==> config.mk <==
export PLATFORM = asap7
export DESIGN_NAME = huge_ball_controller_flat
export DESIGN_NICKNAME = d
export VERILOG_FILES = /design/src/rtl/huge_ball_if.sv /design/src/rtl/huge_ball_controller.sv /design/src/flat_wrapper.sv
export SDC_FILE = /design/constraint.sdc
export NUM_CORES = 1
export LEC_CHECK = 0
export BUFFER_PORTS_ARGS = -buffer_cell BUFx2_ASAP7_75t_R
export CORE_UTILIZATION = 49
export CORNER = TC
export CTS_CLUSTER_DIAMETER = 25
export DETAILED_ROUTE_END_ITERATION = 7
export PLACE_DENSITY_LB_ADDON = 0.12
export SYNTH_ARGS = -nofsm -noshare
export SYNTH_HDL_FRONTEND = slang
export SYNTH_SLANG_ARGS = --single-unit
==> constraint.sdc <==
# times in ps, capacitances in fF
create_clock -name clk -period 610 [get_ports clk]
set_clock_uncertainty 5 [all_clocks]
set_input_delay 91.5 -clock clk [delete_from_list [all_inputs] [get_ports clk]]
set_output_delay 91.5 -clock clk [all_outputs]
set_load 1 [all_outputs]
==> src/rtl/huge_ball_if.sv <==
// huge_ball_if: signal bundle between the scan/game logic and one huge-ball controller.
// The freeze signal exists only when HUGE_BALL_FREEZE_EN is defined.
interface huge_ball_if;
  logic        startOfFrame;
  logic [10:0] pixelX;
  logic [10:0] pixelY;
  logic        launch;
  logic [10:0] initX;
  logic        initDirLeft;
  logic        hit;
`ifdef HUGE_BALL_FREEZE_EN
  logic        freeze;
`endif
  logic [10:0] offsetX;
  logic [10:0] offsetY;
  logic        InsideRectangle;
  logic        active;
  logic [10:0] topLeftX;
  logic [10:0] topLeftY;
  logic        popped;
  modport master (
`ifdef HUGE_BALL_FREEZE_EN
    output freeze,
`endif
    output startOfFrame, pixelX, pixelY, launch, initX, initDirLeft, hit,
    input  offsetX, offsetY, InsideRectangle, active, topLeftX, topLeftY, popped
  );
  modport slave (
`ifdef HUGE_BALL_FREEZE_EN
    input  freeze,
`endif
    input  startOfFrame, pixelX, pixelY, launch, initX, initDirLeft, hit,
    output offsetX, offsetY, InsideRectangle, active, topLeftX, topLeftY, popped
  );
endinterface

==> src/rtl/huge_ball_controller.sv <==
// huge_ball_controller: position, motion, lifetime and pixel bracket of one huge ball.
// Optional HUGE_BALL_FREEZE_EN adds a freeze input that stalls motion and the pop timer.
module huge_ball_controller #(
  parameter int OBJECT_SIZE = 52,
  parameter int LEFT_X      = 0,
  parameter int RIGHT_X     = 640,
  parameter int TOP_Y       = 0,
  parameter int FLOOR_Y     = 440,
  parameter int FRAC_BITS   = 6,
  parameter int GRAVITY     = 4,
  parameter int BOUNCE_VY   = 448,
  parameter int HORIZ_VX    = 128,
  parameter int INIT_Y      = 40,
  parameter int POP_FRAMES  = 16
) (
  input  logic      clk,
  input  logic      reset,
  huge_ball_if.slave bus
);
  localparam int W  = 11 + FRAC_BITS + 1;
  localparam int CW = $clog2(POP_FRAMES) + 1;
  localparam logic signed [W-1:0] X_MIN  = W'(LEFT_X << FRAC_BITS);
  localparam logic signed [W-1:0] X_MAX  = W'((RIGHT_X - OBJECT_SIZE) << FRAC_BITS);
  localparam logic signed [W-1:0] Y_MIN  = W'(TOP_Y << FRAC_BITS);
  localparam logic signed [W-1:0] Y_MAX  = W'((FLOOR_Y - OBJECT_SIZE) << FRAC_BITS);
  localparam logic signed [W-1:0] Y_INIT = W'(INIT_Y << FRAC_BITS);
  localparam logic signed [W-1:0] G      = W'(GRAVITY);
  localparam logic signed [W-1:0] VY_UP  = W'(-BOUNCE_VY);
  localparam logic signed [W-1:0] VX_POS = W'(HORIZ_VX);
  localparam logic signed [W-1:0] VX_NEG = W'(-HORIZ_VX);
  localparam logic [11:0]         SZ     = 12'(OBJECT_SIZE);
  localparam logic [CW-1:0]       CNT_LAST = CW'(POP_FRAMES - 1);
  typedef enum logic [1:0] {IDLE, MOVING, POPPING} state_t;
  state_t              r_state;
  logic signed [W-1:0] r_x, r_y, r_vx, r_vy;
  logic [CW-1:0]       r_cnt;
  logic                r_active, r_popped, r_inside;
  logic [10:0]         r_ox, r_oy;
  logic                w_sof, w_in;
  logic [10:0]         w_tlx, w_tly;
  logic signed [W-1:0] w_vy_g, w_y_s, w_x_s, w_y_n, w_x_n, w_vy_n, w_vx_n;
`ifdef HUGE_BALL_FREEZE_EN
  assign w_sof = bus.startOfFrame & ~bus.freeze;
`else
  assign w_sof = bus.startOfFrame;
`endif
  assign w_tlx = r_x[W-2:FRAC_BITS];
  assign w_tly = r_y[W-2:FRAC_BITS];
  // Gravity feeds the position update in the same frame; bounds act on the updated values.
  always_comb begin
    w_vy_g = r_vy + G;
    w_y_s  = r_y + w_vy_g;
    w_x_s  = r_x + r_vx;
    w_y_n  = w_y_s > Y_MAX ? Y_MAX : w_y_s < Y_MIN ? Y_MIN : w_y_s;
    w_vy_n = w_y_s > Y_MAX ? VY_UP : w_y_s < Y_MIN ? (w_vy_g < 0 ? -w_vy_g : w_vy_g) : w_vy_g;
    w_x_n  = w_x_s > X_MAX ? X_MAX : w_x_s < X_MIN ? X_MIN : w_x_s;
    w_vx_n = w_x_s > X_MAX ? VX_NEG : w_x_s < X_MIN ? VX_POS : r_vx;
    w_in   = r_active
      && {1'b0, bus.pixelX} >= {1'b0, w_tlx} && {1'b0, bus.pixelX} < {1'b0, w_tlx} + SZ
      && {1'b0, bus.pixelY} >= {1'b0, w_tly} && {1'b0, bus.pixelY} < {1'b0, w_tly} + SZ;
  end
  always_ff @(posedge clk) begin
    if (reset) begin
      r_state  <= IDLE;
      r_x      <= '0;
      r_y      <= '0;
      r_vx     <= '0;
      r_vy     <= '0;
      r_cnt    <= '0;
      r_active <= 1'b0;
      r_popped <= 1'b0;
      r_inside <= 1'b0;
      r_ox     <= '0;
      r_oy     <= '0;
    end else begin
      r_popped <= 1'b0;
      r_inside <= w_in;
      r_ox     <= w_in ? bus.pixelX - w_tlx : '0;
      r_oy     <= w_in ? bus.pixelY - w_tly : '0;
      case (r_state)
        IDLE: if (bus.launch) begin
          r_state  <= MOVING;
          r_active <= 1'b1;
          r_x      <= W'(bus.initX) << FRAC_BITS;
          r_y      <= Y_INIT;
          r_vx     <= bus.initDirLeft ? VX_NEG : VX_POS;
          r_vy     <= '0;
        end
        MOVING: if (bus.hit) begin
          r_state  <= POPPING;
          r_popped <= 1'b1;
          r_cnt    <= '0;
        end else if (w_sof) begin
          r_x  <= w_x_n;
          r_y  <= w_y_n;
          r_vx <= w_vx_n;
          r_vy <= w_vy_n;
        end
        POPPING: if (w_sof) begin
          r_cnt    <= r_cnt + 1'b1;
          r_state  <= r_cnt == CNT_LAST ? IDLE : POPPING;
          r_active <= r_cnt != CNT_LAST;
        end
        default: r_state <= IDLE;
      endcase
    end
  end
  assign bus.offsetX         = r_ox;
  assign bus.offsetY         = r_oy;
  assign bus.InsideRectangle = r_inside;
  assign bus.active          = r_active;
  assign bus.topLeftX        = w_tlx;
  assign bus.topLeftY        = w_tly;
  assign bus.popped          = r_popped;
endmodule

==> src/flat_wrapper.sv <==
// flat-port wrapper written by rule: the top's interface ports become plain ports
module huge_ball_controller_flat 
#(
  parameter int OBJECT_SIZE = 52,
  parameter int LEFT_X      = 0,
  parameter int RIGHT_X     = 640,
  parameter int TOP_Y       = 0,
  parameter int FLOOR_Y     = 440,
  parameter int FRAC_BITS   = 6,
  parameter int GRAVITY     = 4,
  parameter int BOUNCE_VY   = 448,
  parameter int HORIZ_VX    = 128,
  parameter int INIT_Y      = 40,
  parameter int POP_FRAMES  = 16
)
  (clk, reset, bus_startOfFrame, bus_pixelX, bus_pixelY, bus_launch, bus_initX, bus_initDirLeft, bus_hit, bus_offsetX, bus_offsetY, bus_InsideRectangle, bus_active, bus_topLeftX, bus_topLeftY, bus_popped);
  huge_ball_if bus_i ();
  input  logic clk;
  input  logic reset;
  input wire logic [$bits(bus_i.startOfFrame)-1:0] bus_startOfFrame;
  input wire logic [$bits(bus_i.pixelX)-1:0] bus_pixelX;
  input wire logic [$bits(bus_i.pixelY)-1:0] bus_pixelY;
  input wire logic [$bits(bus_i.launch)-1:0] bus_launch;
  input wire logic [$bits(bus_i.initX)-1:0] bus_initX;
  input wire logic [$bits(bus_i.initDirLeft)-1:0] bus_initDirLeft;
  input wire logic [$bits(bus_i.hit)-1:0] bus_hit;
  output wire logic [$bits(bus_i.offsetX)-1:0] bus_offsetX;
  output wire logic [$bits(bus_i.offsetY)-1:0] bus_offsetY;
  output wire logic [$bits(bus_i.InsideRectangle)-1:0] bus_InsideRectangle;
  output wire logic [$bits(bus_i.active)-1:0] bus_active;
  output wire logic [$bits(bus_i.topLeftX)-1:0] bus_topLeftX;
  output wire logic [$bits(bus_i.topLeftY)-1:0] bus_topLeftY;
  output wire logic [$bits(bus_i.popped)-1:0] bus_popped;
  assign bus_i.startOfFrame = bus_startOfFrame;
  assign bus_i.pixelX = bus_pixelX;
  assign bus_i.pixelY = bus_pixelY;
  assign bus_i.launch = bus_launch;
  assign bus_i.initX = bus_initX;
  assign bus_i.initDirLeft = bus_initDirLeft;
  assign bus_i.hit = bus_hit;
  assign bus_offsetX = bus_i.offsetX;
  assign bus_offsetY = bus_i.offsetY;
  assign bus_InsideRectangle = bus_i.InsideRectangle;
  assign bus_active = bus_i.active;
  assign bus_topLeftX = bus_i.topLeftX;
  assign bus_topLeftY = bus_i.topLeftY;
  assign bus_popped = bus_i.popped;
  huge_ball_controller #(.OBJECT_SIZE(OBJECT_SIZE), .LEFT_X(LEFT_X), .RIGHT_X(RIGHT_X), .TOP_Y(TOP_Y), .FLOOR_Y(FLOOR_Y), .FRAC_BITS(FRAC_BITS), .GRAVITY(GRAVITY), .BOUNCE_VY(BOUNCE_VY), .HORIZ_VX(HORIZ_VX), .INIT_Y(INIT_Y), .POP_FRAMES(POP_FRAMES)) u_core (.clk(clk), .reset(reset), .bus(bus_i));
endmodule
==> flow_metrics.env, run 1 <==
export IMPL_wl_per_cell_um=2.21
export IMPL_yosysSeqAreaShare=0.201
export IMPL_crit_type="reg2reg"
export IMPL_ys_dominant_reg_cell="DFFHQNx1"
export IMPL_min_path_type="in2reg"
export IMPL_die_y_um=17.1
export IMPL_critPathLaunchType="register"
export IMPL_hold_buffers=0
export IMPL_drc=0
export IMPL_timing_slew_headroom=0.510
export IMPL_num_rows=55
export IMPL_dp_hpwl_mm=1.86
export IMPL_initial_utilization=0.500
export IMPL_layout_nets=1024
export IMPL_p_leak_nw=117
export IMPL_grt_remaining_overflow=0
export IMPL_synth_seq_cells=77
export IMPL_power_density_nw_per_um2=3270
export IMPL_htreeDepth=3
export IMPL_root_buffer="BUFx4"
export IMPL_totalWireLength_mm=2.40
export IMPL_dieArea_um2=293
export IMPL_drtPass1Iterations=4
export IMPL_totalPowerFinal_mw=0.392
export IMPL_dr_total_vias=8365
export IMPL_final_setup_tns_ps=0
export IMPL_synth_area_um2=112
export IMPL_grt_pass1_wl_mm=3.77
export IMPL_gp_congestion=0.571
export IMPL_critPathMaxFanout=11
export IMPL_cp_end_kind="register"
export IMPL_ir_drop_mv=1.26
export IMPL_rsz0062_at_grt="false"
export IMPL_syn_inst=922
export IMPL_grt_pass1_vias=7547
export IMPL_cap_violations=0
export IMPL_setup_viol=0
export IMPL_n_fill_cell=1291
export IMPL_area_growth_pct=7.20
export IMPL_avgSynthCellArea_um2=0.121
export IMPL_drt_first_iter_violations=213
export IMPL_r2r_setup_slack_ps=29
export IMPL_die_w_um=17.1
export IMPL_ys_warn_count=1
export IMPL_arrival_ps=635
export IMPL_avgViaCountPerCell=7.68
export IMPL_ioPinCount=86
export IMPL_post_place_cells=1074
export IMPL_clk_pin_slew_ps=27
export IMPL_cts_resized_gates=0
export IMPL_cts_made_buffers=9
export IMPL_outcome="completed"
export IMPL_worstSkewPairLatency_ps=65
export IMPL_regArea_um2=22.5
export IMPL_worst_pin_slew_ps=157
export IMPL_hold_violations=0
export IMPL_cts_setup_buffers=0
export IMPL_cts_tree="done"
export IMPL_grtUsageTotal=0.0984
export IMPL_drive_gt1_frac=0.454
export IMPL_period_needed_ps=581
export IMPL_grt_max_degree=24
export IMPL_instances_no_fill=1089
export IMPL_multi_input_area_um2=78.7
export IMPL_fmax_mhz=1720
export IMPL_synth_distinct_cells=45
export IMPL_fin_util=0.536
export IMPL_min_period_over_period=0.952
export IMPL_async_flop_share=0
export IMPL_drv_slew=0
export IMPL_clockBufferDepth=2
export IMPL_hold_ws_ps=40.8
export IMPL_core_um2=224
export IMPL_required_ps=664
export IMPL_ant_nets=0
export IMPL_cts_sinks=77
export IMPL_n_antenna_cell=0
export IMPL_io_buffer_count=83
## critical path, stage by stage, from the launching register on
cell	delay [ps]
DFFHQNx1	62
OR5x1	73
BUFx3	37
NOR3x2	25
NOR3x1	29
AOI211x1	24
AO32x1	46
AO211x2	36
XNOR2x2	37
OR5x1	53
AOI22x1	58
BUFx3	40
OAI21x1	12
OA211x2	35
## worst paths after layout
check | end | cells after the start | startpoint
worst min register to register | u_core.r_y[0]$_SDFFE_PP0P_ | 2 | u_core.r_y[0]$_SDFFE_PP0P_
worst max-delay path | u_core.r_vy[14]$_SDFFE_PP0P_ | 13 | u_core.r_vy[6]$_SDFFE_PP0P_
worst max register to register | u_core.r_vy[14]$_SDFFE_PP0P_ | 13 | u_core.r_vy[6]$_SDFFE_PP0P_
worst min-delay path | u_core.bus.popped$_SDFF_PP0_ | 2 | bus_hit
## cell families after synthesis
family | count (synthesis) | share of synthesized area
AO/OA/AOI/OAI | 260 | 0.283
XOR/XNOR | 101 | 0.145
adder cells (fa/ha/maj) | 37 | 0.0499
buffers and inverters | 181 | 0.0949
flip-flops | 77 | 0.201
other | 1 | 0.000391
AND/OR/NAND/NOR | 265 | 0.226
## cells in the mapped netlist, types with 13 or more instances
library cell,n,area [um^2]
AND2x2,64,5.60
AND3x1,27,2.36
AND4x1,16,1.63
AO21x1,65,5.69
AO221x1,17,2.48
AOI21x1,21,2.45
BUFx2,63,4.59
DFFHQNx1,77,22.5
INVx1,105,4.59
MAJx2,27,3.54
NAND2x1,21,1.84
NOR2x1,34,2.97
OA211x2,27,3.15
OA21x2,47,4.80
OAI21x1,13,1.52
OR2x2,21,1.84
OR3x1,39,3.41
OR4x1,21,2.14
XNOR2x2,61,9.78
XOR2x2,37,5.93
## stage by stage
stage               worst slack [ps]  instance area, um^2
floorplan                       60.1                  112
global placement                22.8                  118
detailed placement              15.8                  118
CTS                             30.1                  120
global route                    6.16                  120
finish                          29.0                  120
## layer usage
metal,part of all wire,global-route usage,routed length [um]
M2,0.43,0.246,1040
M4,0.059,0.0144,142
M6,0,0,0
M5,0.024,0.0242,58
M7,0,0,0
M3,0.48,0.194,1160
## sequential cells by signal, indices dropped and copies added, names as in the netlist
register,cells
u_core.bus.offsetY,11
u_core.r_x,11
u_core.bus.popped,1
u_core.r_vx,2
u_core.bus.offsetX,11
u_core.r_cnt,5
u_core.r_state,2
u_core.r_vy,17
u_core.r_y,15
u_core.bus.active,1
u_core.bus.InsideRectangle,1
## final cells by class
cell class / instances / area share
multi-input combinational: 663 / 0.657
sequential: 77 / 0.187
timing repair buffer: 117 / 0.0753
inverter: 105 / 0.0383
tap: 110 / 0.0268
clock buffer: 13 / 0.0135
clock inverter: 2 / 0.00146
tie: 2 / 0.000730
## power breakdown
part | internal (mW) | switching [mW]
Clock | 0.0507 | 0.0552
Combinational | 0.0632 | 0.0586
Sequential | 0.155 | 0.00942
## cell usage in the layout, fill, tap and decap left out, types with 10 or more instances in the layout
cell,count
OR3x1,39
AND3x1,27
BUFx2,85
AO32x1,10
OR2x2,21
AND2x2,64
OA211x2,27
OR4x1,21
NAND2x1,21
MAJx2,27
OA21x2,47
INVx1,105
XNOR2x2,61
DFFHQNx1,77
AND4x1,16
OAI22x1,10
AO221x1,17
AOI21x1,21
XOR2x2,37
NOR2x1,34
AOI211x1,10
FAx1,10
BUFx3,34
AO21x1,65
OAI21x1,13
Power figures use the tool's default switching activity.
==> run 2: changes to the inputs <==
- BUFFER_PORTS_ARGS: -buffer_cell BUFx2_ASAP7_75t_R -> unset
- CTS_BUF_LIST: unset -> BUFx4_ASAP7_75t_R
- DONT_BUFFER_PORTS: unset -> 1
==> run 2 against run 1 <==
- design area decreased by 5.3%
- core utilization decreased by 2.8 points
- sequential power about the same
==> flow_metrics.env, run 2 (same netlist as run 1, synthesis figures left out) <==
export IMPL_outcome="completed"
export IMPL_drt_first_iter_violations=246
export IMPL_worstSkewPairLatency_ps=67
export IMPL_wl_per_cell_um=2.45
export IMPL_final_common_cell="INVx1"
export IMPL_drive_gt1_frac=0.402
export IMPL_initial_utilization=0.500
export IMPL_intPower_mw=0.247
export IMPL_avgViaCountPerCell=8.22
export IMPL_cts_setup_buffers=0
export IMPL_num_rows=55
export IMPL_min_delay_start="reset"
export IMPL_largest_reg_flops=17
export IMPL_core_um2=224
export IMPL_die_y_um=17.1
export IMPL_dieArea_um2=293
export IMPL_gp_congestion=0.583
export IMPL_grtUsageTotal=0.0997
export IMPL_stdcell_area_um2=114
export IMPL_die_w_um=17.1
export IMPL_drtPass1Iterations=4
export IMPL_clockBufferDepth=2
export IMPL_grt_pass1_wl_mm=3.81
export IMPL_largestRegisters="u_core.r_vy x17, u_core.r_y x15"
export IMPL_min_path_type="in2reg"
export IMPL_critPathMaxFanout=7
export IMPL_hold_buffers=0
export IMPL_p_leak_nw=108
export IMPL_arrival_ps=617
export IMPL_cts_tree="done"
export IMPL_cp_startpoint="u_core.r_vy[5]$_SDFFE_PP0P_"
export IMPL_totalWireLength_mm=2.46
export IMPL_r2r_start="u_core.r_vy[5]$_SDFFE_PP0P_"
export IMPL_cts_made_buffers=9
export IMPL_power_density_nw_per_um2=3280
export IMPL_required_ps=659
export IMPL_drc=0
export IMPL_ioPinCount=86
export IMPL_setup_viol=0
export IMPL_drv_slew=0
export IMPL_power_switching_mw=0.125
export IMPL_hold_violations=0
export IMPL_largest_register="u_core.r_vy"
export IMPL_grt_max_degree=38
export IMPL_clk_pin_slew_ps=29
export IMPL_final_cell_mix="105 x INVx1, 77 x DFFHQNx1, 65 x AO21x1"
export IMPL_r2r_setup_slack_ps=43
export IMPL_ir_drop_mv=1.04
export IMPL_htreeDepth=3
export IMPL_grt_remaining_overflow=0
export IMPL_area_growth_pct=1.57
export IMPL_timing_slew_headroom=0.201
export IMPL_crit_type="reg2reg"
export IMPL_pwr_share_clk=0.262
export IMPL_final_setup_tns_ps=0
export IMPL_place_area_um2=112
export IMPL_cap_violations=0
export IMPL_n_antenna_cell=0
export IMPL_cts_sinks=77
export IMPL_dp_hpwl_mm=1.90
export IMPL_layout_nets=938
export IMPL_dr_total_vias=8249
export IMPL_critPathLaunchType="register"
export IMPL_io_buffer_count=0
export IMPL_root_buffer="BUFx4"
export IMPL_period_needed_ps=567
export IMPL_grt_pass1_vias=7364
export IMPL_cts_resized_gates=0
export IMPL_ant_nets=0
export IMPL_min_period_over_period=0.930
export IMPL_switching_share=0.335
export IMPL_n_fill_cell=1155
export IMPL_cp_end_kind="register"
export IMPL_power_frac_seq=0.441
export IMPL_fmax_mhz=1760
export IMPL_comb_power_share=0.297
export IMPL_rsz0062_at_grt="false"
export IMPL_worst_pin_slew_ps=256
[run 2: cell types whose count changed in the layout (fill, tap and decap cells not counted), sizes merged]
cell,before,now
CKINVDC,0,1
BUF,130,41
INV,107,110
[run 2: routing by layer]
metal | vias to the layer above | track usage | routed length, um
M1 | 3115 | - | -
M2 | 4580 | 0.236 | 979
M3 | 489 | 0.202 | 1210
M4 | 65 | 0.0207 | 206
M5 | 0 | 0.0240 | 65
M6 | 0 | 0 | 0
M7 | - | 0 | 0
[run 2: final cells by class]
type	instances	area [um^2]	share of cell area
repair buffers	31	2.71	0.0239
tie cells	2	0.0875	0.000770
inverters	105	4.59	0.0404
well taps	110	3.21	0.0282
flip-flops and latches	77	22.5	0.198
clock buffers	10	1.02	0.00899
multi-input cells	663	78.7	0.693
clock inverters	6	0.787	0.00693
[run 2: per-stage QoR]
step	util	hold WS [ps]	std cells	worst slack, ps	power, mW
final	0.508	10.7	1004	42.8	0.372
after global routing	0.508	6.82	1004	36.4	0.383
after CTS	0.508	7.88	1004	49.7	0.373
after detailed placement	0.500	55.8	988	43.9	0.281
after global placement	0.500	54.9	988	52.7	0.280
after floorplan	-	53.7	923	60.1	0.272
[run 2: power groups by stage]
stage                     Sequential, mW  Clock, mW  Combinational (mW)
after CTS                          0.164     0.0988               0.110
final                              0.164     0.0974               0.110
after global placement             0.171          0               0.110
after global routing               0.165      0.104               0.115
after floorplan                    0.165          0               0.107
after detailed placement           0.171          0               0.110
[run 2: final timing paths]
kind	end	cells past startpoint
max	u_core.r_y[1]$_SDFFE_PP0P_	12
min	u_core.r_cnt[2]$_SDFFE_PP0P_	1
max reg2reg	u_core.r_y[1]$_SDFFE_PP0P_	12
min reg2reg	u_core.r_vx[7]$_SDFFE_PP0P_	1
[run 2: critical path: stages, from the launching register on]
cell and delay (ps):
DFFHQNx1 72, OR5x1 82, BUFx3 38, OR3x1 30
OA21x2 18, OA211x2 41, OR4x1 38, OA211x2 43
XOR2x2 38, AND5x1 41, OA211x2 38, AND5x1 44
OA21x2 24
==> run 3: changes to the inputs <==
- CORE_MARGIN: unset -> 1.2
==> run 3 against run 2 <==
- via count decreased by 0.79%
- cell count down 0.20%
- register-to-register slack hardly changed
- setup slack got worse by 0.68 ps
- clock power decreased by 4.7%
- combinational power about the same
- first-iteration DRC count decreased by 21%
- global-route usage shrank 0.24 points
- maximum frequency decreased by 0.12%
- sequential share of layout area is essentially flat
- sequential cell count unchanged
==> flow_metrics.env, run 3 (same netlist as run 1, synthesis figures left out) <==
export IMPL_crit_type="reg2reg"
export IMPL_area_growth_pct=1.33
export IMPL_min_path_type="in2reg"
export IMPL_routed_wl_m4_um=248
export IMPL_arrival_ps=622
export IMPL_timing_slew_headroom=0.188
export IMPL_avgViaCountPerCell=8.17
export IMPL_htreeDepth=3
export IMPL_dieArea_um2=306
export IMPL_layout_nets=936
export IMPL_grt_remaining_overflow=0
export IMPL_grt_pass1_vias=7539
export IMPL_largestRegisters="u_core.r_vy x17, u_core.r_y x15"
export IMPL_grt_pass1_wl_mm=3.85
export IMPL_n_fill_cell=1162
export IMPL_clk_pin_slew_ps=28
export IMPL_post_place_cells=986
export IMPL_cap_violations=0
export IMPL_hold_buffers=0
export IMPL_cts_sinks=77
export IMPL_drc=0
export IMPL_stdcell_area_um2=113
export IMPL_n_antenna_cell=0
export IMPL_period_needed_ps=568
export IMPL_rsz0062_at_grt="false"
export IMPL_power_density_nw_per_um2=3240
export IMPL_dp_hpwl_mm=1.93
export IMPL_drive_gt1_frac=0.400
export IMPL_num_rows=55
export IMPL_dr_total_vias=8184
export IMPL_m3_length_mm=1.20
export IMPL_wl_m2_um=974
export IMPL_place_area_um2=112
export IMPL_outcome="completed"
export IMPL_cts_tree="done"
export IMPL_cts_resized_gates=0
export IMPL_io_buffer_count=0
export IMPL_largest_register="u_core.r_vy"
export IMPL_cts_setup_buffers=0
export IMPL_p_leak_nw=108
export IMPL_ir_drop_mv=1.10
export IMPL_worst_pin_slew_ps=260
export IMPL_ant_nets=0
export IMPL_final_common_cell="INVx1"
export IMPL_totalWireLength_mm=2.49
export IMPL_hold_violations=0
export IMPL_die_w_um=17.5
export IMPL_min_period_over_period=0.931
export IMPL_fin_util=0.508
export IMPL_ioPinCount=86
export IMPL_drtPass1Iterations=4
export IMPL_required_ps=664
export IMPL_final_cell_mix="105 x INVx1, 77 x DFFHQNx1, 65 x AO21x1"
export IMPL_clockBufferDepth=2
export IMPL_instances_no_fill=1002
export IMPL_wl_per_cell_um=2.48
export IMPL_gp_congestion=0.581
export IMPL_dp_slack_ps=34.5
export IMPL_initial_utilization=0.502
export IMPL_largest_reg_flops=17
export IMPL_critPathLaunchType="register"
export IMPL_critPathMaxFanout=10
export IMPL_fmax_mhz=1760
export IMPL_root_buffer="BUFx4"
export IMPL_grt_max_degree=38
export IMPL_die_y_um=17.5
export IMPL_final_setup_tns_ps=0
export IMPL_setup_viol=0
export IMPL_drt_first_iter_violations=194
export IMPL_setup_ws_ps=42.1
export IMPL_cts_made_buffers=9
export IMPL_drv_slew=0
export IMPL_grtUsageTotal=0.0973
export IMPL_cp_end_kind="register"
export IMPL_worstSkewPairLatency_ps=66
export IMPL_core_um2=223
==> run 3: changes by cell type in the layout (fill, tap and decap cells not counted), sizes merged <==
cell  change
BUF       -3
INV       +1
==> run 3: routing by layer <==
metal,GRT usage,up-vias,share of wire
M5,0.0208,0,0.025
M3,0.198,446,0.48
M4,0.0237,63,0.10
M1,-,3111,-
M6,0,0,0
M7,0,-,0
M2,0.230,4564,0.39
==> run 3: layout make-up <==
class                      instances  area [um^2]  share of cell area
multi-input combinational        663         78.7               0.695
sequential                        77         22.5               0.198
inverter                         105         4.59              0.0405
tap                              110         3.21              0.0283
timing repair buffer              29         2.54              0.0224
clock buffer                       9        0.919             0.00811
clock inverter                     7        0.802             0.00708
tie                                2       0.0875            0.000772
==> run 3: through the flow <==
step	hold WS, ps	power [mW]
after floorplan	53.7	0.272
after global placement	55.6	0.280
after detailed placement	55.9	0.281
after CTS	9.42	0.370
after global routing	6.72	0.380
final	9.47	0.368
==> run 3: final timing paths <==
kind | cells after the start | slack [ps] | from | end
max | 13 | 42 | u_core.r_vy[5]$_SDFFE_PP0P_ | u_core.r_vy[14]$_SDFFE_PP0P_
min | 1 | 9 | reset | u_core.r_vx[7]$_SDFFE_PP0P_
min reg2reg | 1 | 55 | u_core.r_vx[7]$_SDFFE_PP0P_ | u_core.r_vx[7]$_SDFFE_PP0P_
max reg2reg | 13 | 42 | u_core.r_vy[5]$_SDFFE_PP0P_ | u_core.r_vy[14]$_SDFFE_PP0P_
==> run 3: where the power goes <==
part | switching (mW) | total [mW] | internal (mW)
clock network | 0.0606 | 0.0928 | 0.0322
registers | 0.00942 | 0.164 | 0.155
logic | 0.0529 | 0.111 | 0.0578
==> run 3: worst max-delay path: stages (launching register included) <==
cell and delay (ps):
DFFHQNx1 71, OR4x2 66, BUFx3 38, OA31x2 38
AO221x1 38, OA33x2 41, AND2x2 25, AO21x1 32
OR4x1 50, AND2x2 30, AOI22x1 34, BUFx3 34
OAI21x1 12, OA211x2 38
